$ cat src/rtl/upscaler_pkg.sv
// Shared bicubic-upscaler constants and the line-bank read-state encoding.
package upscaler_pkg;

    localparam int unsigned H_OUT  = 1280;
    localparam int unsigned V_OUT  = 720;
    localparam int unsigned LINES  = 4;
    localparam int unsigned ADDR_W = 11;

    typedef enum logic {
        R_WAIT,
        R_RUN
    } rd_state_t;

endpackage

$ cat src/rtl/line_bank_out_cnt.sv
// Output raster counters for the line-bank drain: tracks the pixel held in the
// output register and produces the SOF/EOL sideband plus the end-of-frame pulse.
module line_bank_out_cnt #(
    parameter int unsigned H_OUT = upscaler_pkg::H_OUT,
    parameter int unsigned V_OUT = upscaler_pkg::V_OUT
) (
    input  logic i_clk,
    input  logic i_rstn,
    input  logic issue,
    input  logic m_valid,
    input  logic m_ready,
    output logic m_tuser,
    output logic m_tlast,
    output logic frame_done
);
    import upscaler_pkg::*;

    localparam int unsigned XW = (H_OUT > 1) ? $clog2(H_OUT) : 1;
    localparam int unsigned YW = (V_OUT > 1) ? $clog2(V_OUT) : 1;

    logic [XW-1:0] out_x;
    logic [YW-1:0] out_y;
    logic [XW-1:0] pos_x;
    logic [YW-1:0] pos_y;
    logic          accept;
    logic          x_last;
    logic          y_last;

    assign accept = m_valid & m_ready;
    assign x_last = (out_x == XW'(H_OUT - 1));
    assign y_last = (out_y == YW'(V_OUT - 1));

    // out_x/out_y name the pixel in the output register (or the next one when
    // it is empty); an issue with m_valid high always coincides with its accept.
    always_comb begin
        pos_x = out_x;
        pos_y = out_y;
        if (m_valid) begin
            if (x_last) begin
                pos_x = '0;
                pos_y = y_last ? '0 : out_y + 1'b1;
            end else begin
                pos_x = out_x + 1'b1;
            end
        end
    end

    always_ff @(posedge i_clk) begin
        if (!i_rstn) begin
            out_x   <= '0;
            out_y   <= '0;
            m_tuser <= 1'b0;
            m_tlast <= 1'b0;
        end else begin
            if (accept) begin
                if (x_last) begin
                    out_x <= '0;
                    out_y <= y_last ? '0 : out_y + 1'b1;
                end else begin
                    out_x <= out_x + 1'b1;
                end
            end
            if (issue) begin
                m_tuser <= (pos_x == '0) && (pos_y == '0);
                m_tlast <= (pos_x == XW'(H_OUT - 1));
            end
        end
    end

    assign frame_done = accept & x_last & y_last;

endmodule

$ cat src/rtl/line_bank_scheduler.sv
// Line-buffer bank sequencer: writes column beats into a bank of line RAMs and
// drains it line by line as AXI4-Stream. LINE_BANK_PINGPONG_EN enables two banks.
module line_bank_scheduler #(
    parameter int unsigned H_OUT  = upscaler_pkg::H_OUT,
    parameter int unsigned V_OUT  = upscaler_pkg::V_OUT,
    parameter int unsigned LINES  = upscaler_pkg::LINES,
    parameter int unsigned ADDR_W = upscaler_pkg::ADDR_W
) (
    input  logic              i_clk,
    input  logic              i_rstn,
    input  logic              s_valid,
    output logic              s_ready,
    output logic              wr_en,
    output logic              wr_bank,
    output logic [ADDR_W-1:0] wr_addr,
    output logic              rd_en,
    output logic              rd_bank,
    output logic [1:0]        rd_line,
    output logic [ADDR_W-1:0] rd_addr,
    input  logic              m_ready,
    output logic              m_valid,
    output logic              m_tuser,
    output logic              m_tlast,
    output logic [1:0]        bank_full,
    output logic              frame_done
);
    import upscaler_pkg::*;

    rd_state_t  state_q;
    rd_state_t  state_d;
    logic       run;
    logic       issue;
    logic       wr_last;
    logic       rd_last;
    logic [1:0] full_set;
    logic [1:0] full_clr;

    always_ff @(posedge i_clk) begin
        if (!i_rstn) run <= 1'b0;
        else         run <= 1'b1;
    end

    assign s_ready = run & ~bank_full[wr_bank];
    assign wr_en   = s_valid & s_ready;
    assign wr_last = wr_en & (wr_addr == ADDR_W'(H_OUT - 1));

    always_ff @(posedge i_clk) begin
        if (!i_rstn)    wr_addr <= '0;
        else if (wr_en) wr_addr <= wr_last ? '0 : wr_addr + 1'b1;
    end

    assign issue   = (state_q == R_RUN) & (~m_valid | m_ready);
    assign rd_en   = issue;
    assign rd_last = issue & (rd_line == 2'(LINES - 1)) & (rd_addr == ADDR_W'(H_OUT - 1));

`ifdef LINE_BANK_PINGPONG_EN
    always_ff @(posedge i_clk) begin
        if (!i_rstn)      wr_bank <= 1'b0;
        else if (wr_last) wr_bank <= ~wr_bank;
    end

    always_ff @(posedge i_clk) begin
        if (!i_rstn)      rd_bank <= 1'b0;
        else if (rd_last) rd_bank <= ~rd_bank;
    end
`else
    assign wr_bank = 1'b0;
    assign rd_bank = 1'b0;
`endif

    // Fill and free may hit different banks in one cycle; both updates apply.
    always_comb begin
        full_set = '0;
        full_clr = '0;
        if (wr_last) full_set[wr_bank] = 1'b1;
        if (rd_last) full_clr[rd_bank] = 1'b1;
    end

    always_ff @(posedge i_clk) begin
        if (!i_rstn) bank_full <= '0;
        else         bank_full <= (bank_full | full_set) & ~full_clr;
    end

    always_ff @(posedge i_clk) begin
        if (!i_rstn) state_q <= R_WAIT;
        else         state_q <= state_d;
    end

    always_comb begin
        state_d = state_q;
        case (state_q)
            R_WAIT:  if (bank_full[rd_bank]) state_d = R_RUN;
            R_RUN:   if (rd_last)            state_d = R_WAIT;
            default: state_d = R_WAIT;
        endcase
    end

    always_ff @(posedge i_clk) begin
        if (!i_rstn) begin
            rd_addr <= '0;
            rd_line <= '0;
        end else if (issue) begin
            if (rd_addr == ADDR_W'(H_OUT - 1)) begin
                rd_addr <= '0;
                rd_line <= (rd_line == 2'(LINES - 1)) ? '0 : rd_line + 1'b1;
            end else begin
                rd_addr <= rd_addr + 1'b1;
            end
        end
    end

    // Output register tracks the RAM port-B data, one cycle behind rd_en.
    always_ff @(posedge i_clk) begin
        if (!i_rstn)      m_valid <= 1'b0;
        else if (issue)   m_valid <= 1'b1;
        else if (m_ready) m_valid <= 1'b0;
    end

    line_bank_out_cnt #(
        .H_OUT (H_OUT),
        .V_OUT (V_OUT)
    ) u_out_cnt (
        .i_clk      (i_clk),
        .i_rstn     (i_rstn),
        .issue      (issue),
        .m_valid    (m_valid),
        .m_ready    (m_ready),
        .m_tuser    (m_tuser),
        .m_tlast    (m_tlast),
        .frame_done (frame_done)
    );

endmodule

$ cat config.mk
export PLATFORM = asap7
export DESIGN_NAME = line_bank_scheduler
export DESIGN_NICKNAME = d
export VERILOG_FILES = /design/src/rtl/upscaler_pkg.sv /design/src/rtl/line_bank_out_cnt.sv /design/src/rtl/line_bank_scheduler.sv
export SDC_FILE = /design/constraint.sdc
export NUM_CORES = 1
export LEC_CHECK = 0
export BUFFER_PORTS_ARGS = -buffer_cell BUFx2_ASAP7_75t_R
export CAP_MARGIN = 20
export CORE_MARGIN = 1.5
export CORE_UTILIZATION = 56
export CORNER = BC
export CTS_CLUSTER_SIZE = 40
export DETAILED_ROUTE_END_ITERATION = 8
export PLACE_DENSITY = 0.77
export SYNTH_ARGS = -nofsm -noshare
export SYNTH_HDL_FRONTEND = slang
export SYNTH_HIERARCHICAL = 1
export SYNTH_MINIMUM_KEEP_SIZE = 0
export SYNTH_SLANG_ARGS = --single-unit
$ cat constraint.sdc
# times in ps, capacitances in fF
create_clock -name i_clk -period 355 [get_ports i_clk]
set_clock_uncertainty 15 [all_clocks]
set_input_delay 71 -clock i_clk [delete_from_list [all_inputs] [get_ports i_clk]]
set_output_delay 71 -clock i_clk [all_outputs]
set_load 1 [all_outputs]
; ---- Word-level counts from Yosys, hierarchy flattened
; Cells that the tools add are included.
[word_totals]
inputBits = 4
out_inout_bits = 35
word_cells = 59
ff_bits = 52
[classes]
n_bitwise = 16
n_eq_ne = 6
mux = 16
n_reduce_logical = 5
n_addsub = 5
[op_table]
columns = cell, n
row1 = 11-bit == test (second input constant), 4
row2 = 11-bit 2-to-1 mux, 4
row3 = 11-bit by 1-bit adder with 11-bit output (second input constant), 3
row4 = 10-bit 2-to-1 mux, 3
row5 = 11-bit zero test, 1
row6 = 10-bit by 1-bit adder with 10-bit output (second input constant), 1
row7 = 10-bit == test (second input constant), 1
row8 = 10-bit zero test, 1
row9 = 1-bit AND, 9
row10 = 1-bit 2-to-1 mux, 7
row11 = 1-bit NOT, 3
row12 = 2-bit by 1-bit adder with 2-bit output (second input constant), 1
row13 = 2-bit AND, 1
row14 = 2-bit == test (second input constant), 1
row15 = 2-bit 2-to-1 mux, 1
row16 = 2-bit NOT, 1
row17 = 2-bit bitwise OR, 1
row18 = 1-bit case mux with 2 select lines, 1
row19 = 2-bit AND reduction, 1
row20 = 2-bit nonzero test, 1
row21 = 1-bit logical AND, 1
row22 = 1-bit bitwise OR, 1

; ---- Longest topological paths before layout
; Gate-level depths: netlist of the first run.
[logic_depth]
depth_word = 8
mapped_depth = 8
mapped_depth_nobuf = 7

; ---- Cells and area by module
; Netlist of the first run, hierarchy kept.
[modules_own_cells]
columns = mod, instances, area_per_inst_um2, cells_per_inst, seq_area_each_um2
row1 = line_bank_out_cnt, 1, 23.415, 198, 6.707
row2 = line_bank_scheduler, 1, 20.674, 168, 8.165

; ---- Worst setup path after synthesis of the first run
; OpenSTA, ideal clock, no wires.
[synth_path]
path_type = flip-flop to output port
startpoint = register u_out_cnt.out_x[0]
endpoint = output port frame_done
n_path_buf = 2
path_slack_ps = 96.6
required_ps = 269.0
arrival_time_ps = 172.4
path_stages_with_launch = 7
path_cell_list = DFFHQNx1 > BUFx6f > OR5x1 > OR5x1 > OR2x2 > BUFx2 > NOR2x1
[synth_via]
elab_chain_len = 3
[synth_lines]
columns = element, line_no
row1 = from (decl), line_bank_out_cnt.sv:21  ; logic [XW-1:0] out_x;
row2 = from (signal assigned), line_bank_out_cnt.sv:60  ; out_x <= out_x + 1'b1;
row3 = 11-bit == test, line_bank_out_cnt.sv:30  ; assign x_last = (out_x == XW'(H_OUT - 1));
row4 = 1-bit AND (2 in series), line_bank_out_cnt.sv:70  ; assign frame_done = accept & x_last & y_last;
row5 = to (decl), line_bank_scheduler.sv:25  ; output logic frame_done
; No other way between the ends.

; ---- Worst setup path after layout of the first run
[layout_path]
startpoint = register u_out_cnt.out_y[0]
endpoint = output port frame_done
[layout_via]
elab_chain_len = 2
[layout_lines]
columns = element, line_no
row1 = from (decl), line_bank_out_cnt.sv:22  ; logic [YW-1:0] out_y;
row2 = from (signal assigned), line_bank_out_cnt.sv:58  ; out_y <= y_last ? '0 : out_y + 1'b1;
row3 = 10-bit == test, line_bank_out_cnt.sv:31  ; assign y_last = (out_y == YW'(V_OUT - 1));
row4 = 1-bit AND, line_bank_out_cnt.sv:70
; No other way between the ends.

==> impl_metrics.ini, run 1 <==
[floorplan]
floorplan.die_area_um2 = 141.0
die_y_um = 11.87
io_pins = 39
initial_utilization_pct = 57.62
core_um2 = 76.52
die_w_um = 11.87
rows = 32

[grt]
grt_first_pass_wirelength_mm = 1.260
grt_pass1_vias = 2835
track_usage_pct = 6.691
grt-ovfl-total = 0
grt_max_degree = 40

[yosys]
ys_seq_area_share_pct = 33.73
yosysWarningCount = 33
ys_types = 33
synth_cells = 366
synth-seq-cells = 51
synth.avg_cell_area_um2 = 0.1205
synthesis.area_um2 = 44.09

[timing]
rsz0062_at_grt = no
hold_violations = 0
max_slew_margin_pct = 68.32
fin_crit_ps = 319.8
setup_tns_ps = 0
final-setup-viol-count = 0
max_freq_mhz = 3127
worst_pin_slew_ps = 101.4
slew_viol_final = 0
period_share_pct = 90.09

[pwr]
power_density_mw_per_mm2 = 8078
power.internal_mw = 0.3009
power_frac_clock_pct = 41.2
seq_power_share_pct = 56.0
p_comb_share_pct = 2.8
power_switching_mw = 0.08658
max-vdd-ir-drop_uv = 2183
leakage_nw = 30.81
switching_share_pct = 22.34

[cts]
clockBufferDepth = 2
htreeDepth = 2
clock_sinks = 51
numCtsBuffers = 5
post-cts-setup-buffers = 0
holdBufCountCts = 0
path_clk_slew_ps = 38
cts_tree = done
cts-root-buf = BUFx2
clock_latency_ps = 45
cts_resized = 0

[place]
finalWeightedCongestion = 0.5489
dpl.cell_count = 442
hpwl_um = 569.5
port_buffers = 35

[status]
run_status = finished, final reports clean

[setup_path]
start_kind = flip-flop
cp_max_fo = 8
ff2ff_setup_slack_ps = 87
critPathKind = reg2out
required_ps = 269
worstSetupEndpointType = primary output
arrival_ps = 234

[drt]
drt_iter0_markers = 89
wl_per_cell_um = 1.722
drt-total-wl_um = 775
viasPerCell = 7.060
dr.pass1.iters = 4
drc_errors = 0
vias = 3177
drt.antenna.violating_nets = 0

[run]
cap_violations = 0

[min_path]
hp-class = reg2reg

[cells_and_area]
areaGrowthSynthToFinish_pct = 8.796
diodes = 0
final_cells = 450
drive_above_1_share_pct = 30.05
final_net_count = 389
==> per-layer routing <==
layer	track usage (%)	routed length, µm	up-vias
M1	-	-	1310
M2	14.79	303	1691
M3	13.28	385	151
M4	3.038	68	25
M5	1.431	16	0
M6	0	0	0
M7	0	0	-
==> through the flow <==
stage / setup slack [ps] / util [%] / cell area (µm²) / total power [mW] / hold slack [ps]
finish: 35.17 / 62.69 / 47.97 / 0.3875 / 25.99
global route: 27.11 / 62.69 / 47.97 / 0.3961 / 27.88
CTS: 34.64 / 62.69 / 47.97 / 0.3889 / 26.12
detailed placement: 88.45 / 60.88 / 46.58 / 0.2361 / 24.06
global placement: 89.07 / 60.88 / 46.58 / 0.2360 / 24.49
floorplan: 96.60 / - / 44.18 / 0.2338 / 21.69
==> cells by family after synthesis <==
group / count (synthesis) / share of synthesized area, %
flops: 51 / 33.73
other cells: 1 / 0.09921
xor+xnor: 10 / 3.638
compound gates: 67 / 17.46
simple gates: 165 / 35.55
buf+inv: 72 / 9.524
==> cells in the mapped netlist <==
cell type | count | area [µm²]
NAND3x1 | 2 | 0.3208
OR3x1 | 21 | 1.837
AND5x1 | 8 | 0.9331
XNOR2x2 | 8 | 1.283
AO22x1 | 1 | 0.1312
OR4x1 | 15 | 1.531
NAND2x1 | 21 | 1.837
OA21x2 | 16 | 1.633
BUFx3 | 1 | 0.08748
AOI21x1 | 5 | 0.5832
OAI21x1 | 13 | 1.516
AOI22x1 | 1 | 0.1458
BUFx2 | 24 | 1.750
OR2x2 | 8 | 0.6998
OR5x1 | 9 | 1.050
AND3x1 | 32 | 2.799
XOR2x2 | 2 | 0.3208
TIELOx1 | 1 | 0.04374
NOR2x1 | 14 | 1.225
AND2x2 | 22 | 1.925
INVx1 | 44 | 1.925
NOR3x1 | 2 | 0.3208
BUFx6f | 3 | 0.4374
OA31x2 | 3 | 0.6561
AO31x2 | 1 | 0.2333
NOR2x2 | 1 | 0.1458
OA211x2 | 8 | 0.9331
AO21x1 | 13 | 1.137
DFFHQNx1 | 51 | 14.87
OR5x2 | 1 | 0.1312
OAI22x1 | 1 | 0.1458
AND4x1 | 9 | 0.9185
AO32x1 | 5 | 0.5832
==> final timing paths <==
| kind | cells past startpoint | end | start |
|---|---|---|---|
| worst max-delay path | 4 | frame_done | u_out_cnt/out_y[0]$_SDFFE_PN0P_ |
| worst max register to register | 6 | u_out_cnt/m_tuser$_SDFFE_PN0P_ | u_out_cnt/out_y[0]$_SDFFE_PN0P_ |
| worst min-delay path | 1 | rd_line[0]$_SDFFE_PN0P_ | rd_line[0]$_SDFFE_PN0P_ |
| worst min register to register | 1 | rd_line[0]$_SDFFE_PN0P_ | rd_line[0]$_SDFFE_PN0P_ |
==> critical path: stages (launching register included) <==
cell,delay (ps)
DFFHQNx1,63
OR4x1,44
OR5x1,56
NOR2x1,12
BUFx2,15
==> area by class of cell <==
type	instances	area [µm²]
fill	420	28.55
inverter	44	1.925
timing repair buffer	38	2.814
clock buffer	7	1.035
multi-input combinational	242	24.98
sequential	51	14.87
clock inverter	1	0.3499
tie	3	0.1312
tap	64	1.866
==> power groups by stage <==
stage,clock network (mW),logic [mW],registers (mW)
2_1_floorplan,0,0.00852,0.225
3_3_place_gp,0,0.0106,0.225
3_5_place_dp,0,0.0107,0.225
4_1_cts,0.161,0.0107,0.217
5_1_grt,0.167,0.0112,0.217
6_report,0.160,0.0107,0.217
==> sequential cells by signal, indices dropped and copies added (netlist names) <==
register and cells:
wr_addr 11, u_out_cnt/out_y 10, run 1, u_out_cnt/m_tlast 1, bank_full 1, u_out_cnt/m_tuser 1, u_out_cnt/out_x 11, m_valid 1
rd_addr 11, rd_line 2, state_q 1
==> placed cells by master, fill, tap and decap left out, drive strengths merged <==
master   Yosys  final
AO21        13     13
AND4         9      9
XOR2         2      2
AO32         5      5
CKINVDC      0      1
AND5         8      8
AOI22        1      1
AND2        22     22
TIELO        1      3
OR2          8      8
AO22         1      1
INV         44     44
OR4         15     15
OA21        16     16
NOR2        15     15
NOR3         2      2
AND3        32     32
NAND2       21     21
OA211        8      8
OA31         3      3
OAI22        1      1
BUF         28     45
OAI21       13     13
OR5         10     10
OR3         21     21
NAND3        2      2
DFFHQN      51     51
XNOR2        8      8
AO31         1      1
AOI21        5      5
No activity file was read; power rests on OpenSTA's default activity.
==> run 2, diff against run 1 <==
--- a/config.mk
+++ b/config.mk
@@ -12,7 +12,7 @@
 export CORNER = BC
 export CTS_CLUSTER_SIZE = 40
 export DETAILED_ROUTE_END_ITERATION = 8
-export PLACE_DENSITY = 0.77
+export PLACE_DENSITY = 0.89
 export SYNTH_ARGS = -nofsm -noshare
 export SYNTH_HDL_FRONTEND = slang
 export SYNTH_HIERARCHICAL = 1
==> run 2 against run 1 <==
  * First-iteration DRC count is 21% lower
  * Design area shrank 1.2%
  * Register-to-register slack got worse by 2 ps
  * Final cell count stayed put
  * Combinational power hardly changed
  * Clock power shrank 34%
  * Via count increased by 2.1%
  * Critical path depth grew 2
  * Critical endpoint unchanged
==> impl_metrics.ini, run 2 (synthesis results as in run 1) <==
[setup_path]
start_kind = flip-flop
cp_max_fo = 12
critPathKind = reg2out
required_ps = 269
cp_common_cell = OR5x1
cpMaxStageDelayCell = DFFHQNx1
crit_family = simple AND/OR/NAND/NOR gates
worstSetupEndpointType = primary output
crit_buf_inv = 2
path_cells = OR5x1, OR5x1, BUFx3, OR2x2, NOR2x1, BUFx2
ff2ff_setup_slack_ps = 85
max_stage_delay_ps = 60
arrival_ps = 252

[cells_and_area]
drive_above_1_share_pct = 30.05
final_cell_mix = DFFHQNx1 (51), INVx1 (44), BUFx2 (41), AND3x1 (32), AND2x2 (22)
layout.cells.most_common = DFFHQNx1
areaGrowthSynthToFinish_pct = 7.540
ff_latch_area_um2 = 14.87
diodes = 0
final_net_count = 389
multiInputGateArea_um2 = 24.98
top_regs = rd_addr (11), u_out_cnt/out_x (11), wr_addr (11)
final_cell_area_um2 = 47.41
nFillCells = 402

[status]
run_status = finished, final reports clean

[timing]
rsz0062_at_grt = no
slew_viol_final = 0
hold_violations = 0
period_share_pct = 95.28
max_freq_mhz = 2956
worst_pin_slew_ps = 98.40
max_slew_margin_pct = 69.25
fin_crit_ps = 338.2
final.setup.worst_slack_ps = 16.76
setup_tns_ps = 0
final-setup-viol-count = 0

[drt]
m4WireLength_um = 86
vias = 3244
drt-total-wl_um = 784
drt_iter0_markers = 70
wl_m2_um = 293
wl_per_cell_um = 1.742
drc_errors = 0
dr.pass1.iters = 3
viasPerCell = 7.209
wl_m3_um = 392
drt.antenna.violating_nets = 0

[cts]
cts-root-buf = BUFx2
clock_latency_ps = 44
cts_tree = done
htreeDepth = 2
holdBufCountCts = 0
cts_resized = 0
clockBufferDepth = 2
clock_sinks = 51
numCtsBuffers = 5
path_clk_slew_ps = 37
post-cts-setup-buffers = 0

[grt]
grt-ovfl-total = 0
grt_max_degree = 39
grt_first_pass_wirelength_mm = 1.320
track_usage_pct = 6.884
grt_pass1_vias = 2985

[floorplan]
initial_utilization_pct = 57.62
die_w_um = 11.87
core_um2 = 76.52
die_y_um = 11.87
floorplan.die_area_um2 = 141.0
io_pins = 39
rows = 32

[run]
cap_violations = 0

[pwr]
leakage_nw = 30.20
power.internal_mw = 0.2483
power_mw = 0.3327
power_switching_mw = 0.08433
seq_power_share_pct = 65.3
p_comb_share_pct = 3.2
power_frac_clock_pct = 31.5
switching_share_pct = 25.35
power_density_mw_per_mm2 = 7017
max-vdd-ir-drop_uv = 2823

[min_path]
hp-class = reg2reg

[place]
port_buffers = 35
finalWeightedCongestion = 0.5670
hpwl_um = 578.9
pre_cts_ws_ps = 70.42
placed_area_um2 = 46.58
-- run 2: per-layer routing --
metal / vias to the layer above / global-route usage (%) / part of all wire, %
M1: 1310 / - / -
M2: 1739 / 15.05 / 37
M3: 178 / 14.21 / 50
M4: 17 / 3.154 / 11
M5: 0 / 0.8942 / 1.3
M6: 0 / 0 / 0
M7: - / 0 / 0
-- run 2: area by class of cell --
type / instances / share of cell area [%]
clock buffers: 6 / 0.9225
clock inverters: 2 / 0.8303
inverters: 44 / 4.059
multi-input cells: 242 / 52.68
flip-flops and latches: 51 / 31.37
well taps: 64 / 3.936
tie cells: 3 / 0.2768
repair buffers: 38 / 5.935
-- run 2: path summary, 6_finish.rpt --
| check | endpoint | from | depth (start not counted) |
|---|---|---|---|
| hold reg to reg | rd_line[0]$_SDFFE_PN0P_ | rd_line[0]$_SDFFE_PN0P_ | 1 |
| setup reg to reg | u_out_cnt/m_tuser$_SDFFE_PN0P_ | u_out_cnt/out_y[0]$_SDFFE_PN0P_ | 6 |
| hold / removal | rd_line[0]$_SDFFE_PN0P_ | rd_line[0]$_SDFFE_PN0P_ | 1 |
| setup / recovery | frame_done | u_out_cnt/out_x[0]$_SDFFE_PN0P_ | 6 |
-- run 2: power groups by stage --
stage	combinational (mW)	clock [mW]	sequential [mW]
detailed placement	0.0107	0	0.225
floorplan	0.00852	0	0.225
CTS	0.0107	0.105	0.217
global route	0.0113	0.111	0.217
global placement	0.0106	0	0.225
finish	0.0107	0.105	0.217
-- run 2: through the flow --
stage / instances / hold WS, ps / util [%]
after floorplan: 368 / 21.69 / -
after global placement: 442 / 23.16 / 60.88
after detailed placement: 442 / 23.08 / 60.88
after CTS: 450 / 24.99 / 61.97
after global routing: 450 / 27.16 / 61.97
final: 450 / 25.14 / 61.97
==> run 3, diff against run 2 <==
--- a/config.mk
+++ b/config.mk
@@ -8,11 +8,11 @@
 export BUFFER_PORTS_ARGS = -buffer_cell BUFx2_ASAP7_75t_R
 export CAP_MARGIN = 20
 export CORE_MARGIN = 1.5
-export CORE_UTILIZATION = 56
+export CORE_UTILIZATION = 54
 export CORNER = BC
 export CTS_CLUSTER_SIZE = 40
 export DETAILED_ROUTE_END_ITERATION = 8
-export PLACE_DENSITY = 0.89
+export PLACE_DENSITY = 0.87
 export SYNTH_ARGS = -nofsm -noshare
 export SYNTH_HDL_FRONTEND = slang
 export SYNTH_HIERARCHICAL = 1
==> run 3 against run 2 <==
  * Worst setup slack improved by 1.1 ps
  * Via count rose by 0.15%
  * Global-route usage fell by 0.49 points
  * Final cell count rose by 0.44%
  * Largest cell class unchanged
  * Largest power group unchanged
==> impl_metrics.ini, run 3 (synthesis results as in run 1) <==
[status]
run_status = finished, final reports clean

[timing]
max_slew_margin_pct = 66.38
hold_violations = 0
setup_tns_ps = 0
worst_pin_slew_ps = 107.6
slew_viol_final = 0
final-setup-viol-count = 0
fin_crit_ps = 337.2
whs_ps = 26.53
final.setup.worst_slack_ps = 17.84
max_freq_mhz = 2966
rsz0062_at_grt = no
period_share_pct = 94.98

[min_path]
hp-class = reg2reg
hp-start = rd_line[0]$_SDFFE_PN0P_
min_to = rd_line[0]$_SDFFE_PN0P_
min_delay_path_depth = 1

[drt]
viasPerCell = 7.188
dr.pass1.iters = 4
drc_errors = 0
drt_iter0_markers = 103
drt-total-wl_um = 770
drt.antenna.violating_nets = 0
wl_per_cell_um = 1.704
vias = 3249

[pwr]
seq_power_share_pct = 59.7
switching_share_pct = 22.69
power_mw = 0.3640
leakage_nw = 30.57
power.internal_mw = 0.2814
max-vdd-ir-drop_uv = 2434
power_frac_clock_pct = 37.4
power_switching_mw = 0.08258
power_density_mw_per_mm2 = 7648
p_comb_share_pct = 3.0

[grt]
grt_pass1_vias = 2955
grt_max_degree = 42
grt-ovfl-total = 0
track_usage_pct = 6.391
grt_first_pass_wirelength_mm = 1.304

[setup_path]
critPathKind = reg2out
cp_max_fo = 11
worstReg2RegStart = u_out_cnt/out_x[0]$_SDFFE_PN0P_
arrival_ps = 251
ff2ff_setup_slack_ps = 69
r2r_cells = 8
required_ps = 269
worstSetupEndpointType = primary output
rr_endpoint = u_out_cnt/m_tuser$_SDFFE_PN0P_
start_kind = flip-flop

[place]
dpl.cell_count = 444
port_buffers = 35
finalWeightedCongestion = 0.5589
pre_cts_ws_ps = 68.99
placed_area_um2 = 46.64
hpwl_um = 572.2

[cts]
clock_sinks = 51
cts-root-buf = BUFx2
holdBufCountCts = 0
post-cts-setup-buffers = 0
cts_tree = done
numCtsBuffers = 5
cts_resized = 0
clock_latency_ps = 44
path_clk_slew_ps = 38
htreeDepth = 2
clockBufferDepth = 2

[cells_and_area]
diodes = 0
drive_above_1_share_pct = 30.05
areaGrowthSynthToFinish_pct = 7.936
final_net_count = 389
final_cell_mix = DFFHQNx1 (51), INVx1 (44), BUFx2 (40), AND3x1 (32), AND2x2 (22)
layout.cells.most_common = DFFHQNx1
fin_util_pct = 59.23
final_cell_area_um2 = 47.59
final_cells = 452
top_regs = rd_addr (11), u_out_cnt/out_x (11), wr_addr (11)
nFillCells = 396

[floorplan]
io_pins = 39
die_w_um = 12.04
core_um2 = 80.35
die_y_um = 12.04
floorplan.die_area_um2 = 144.8
initial_utilization_pct = 54.87
rows = 33

[run]
cap_violations = 0
-- run 3: cell count changes in the layout (fill, tap and decap cells not counted) --
cell	previous run	this run
INVx3	1	0
INVx6	0	1
BUFx2	41	40
BUFx12	0	2
CKINVDCx5p33	1	0
-- run 3: worst max path at each step --
| stage | from | endpoint | slack (ps) | depth (start not counted) |
|---|---|---|---|---|
| global route | u_out_cnt/out_x[0]$_SDFFE_PN0P_ | frame_done | 11 | 6 |
| floorplan | u_out_cnt/out_x[0]$_SDFFE_PN0P_ | frame_done | 97 | 6 |
| finish | u_out_cnt/out_x[0]$_SDFFE_PN0P_ | frame_done | 18 | 6 |
| detailed placement | u_out_cnt/out_x[0]$_SDFFE_PN0P_ | u_out_cnt/m_tuser$_SDFFE_PN0P_ | 69 | 8 |
| global placement | u_out_cnt/out_x[0]$_SDFFE_PN0P_ | u_out_cnt/m_tuser$_SDFFE_PN0P_ | 71 | 8 |
| CTS | u_out_cnt/out_x[0]$_SDFFE_PN0P_ | frame_done | 19 | 6 |
-- run 3: final cells by class --
| cell class | instances | area, µm² | share of cell area [%] |
|---|---|---|---|
| clock inverter | 1 | 0.1166 | 0.2451 |
| timing repair buffer | 38 | 2.814 | 5.913 |
| tie | 3 | 0.1312 | 0.2757 |
| clock buffer | 7 | 0.8311 | 1.746 |
| multi-input combinational | 242 | 24.98 | 52.48 |
| sequential | 51 | 14.87 | 31.25 |
| inverter | 44 | 1.925 | 4.044 |
| tap | 66 | 1.925 | 4.044 |
-- run 3: critical path, stage by stage (launching register included) --
cell	delay, ps
DFFHQNx1	59
OR5x1	36
BUFx3	21
OR5x1	36
OR2x2	26
NOR2x1	11
BUFx2	15
-- run 3: power by group through the flow --
stage               combinational, mW  sequential [mW]  clock (mW)
detailed placement             0.0107            0.225           0
floorplan                     0.00852            0.225           0
global placement               0.0106            0.225           0
CTS                            0.0107            0.217       0.138
finish                         0.0107            0.217       0.136
global route                   0.0113            0.217       0.142
-- run 3: layer usage --
| metal | GRT usage (%) | routed length, µm |
|---|---|---|
| M2 | 14.39 | 297 |
| M3 | 12.48 | 367 |
| M4 | 3.108 | 93 |
| M5 | 1.086 | 11 |
| M6 | 0 | 0 |
| M7 | 0 | 0 |
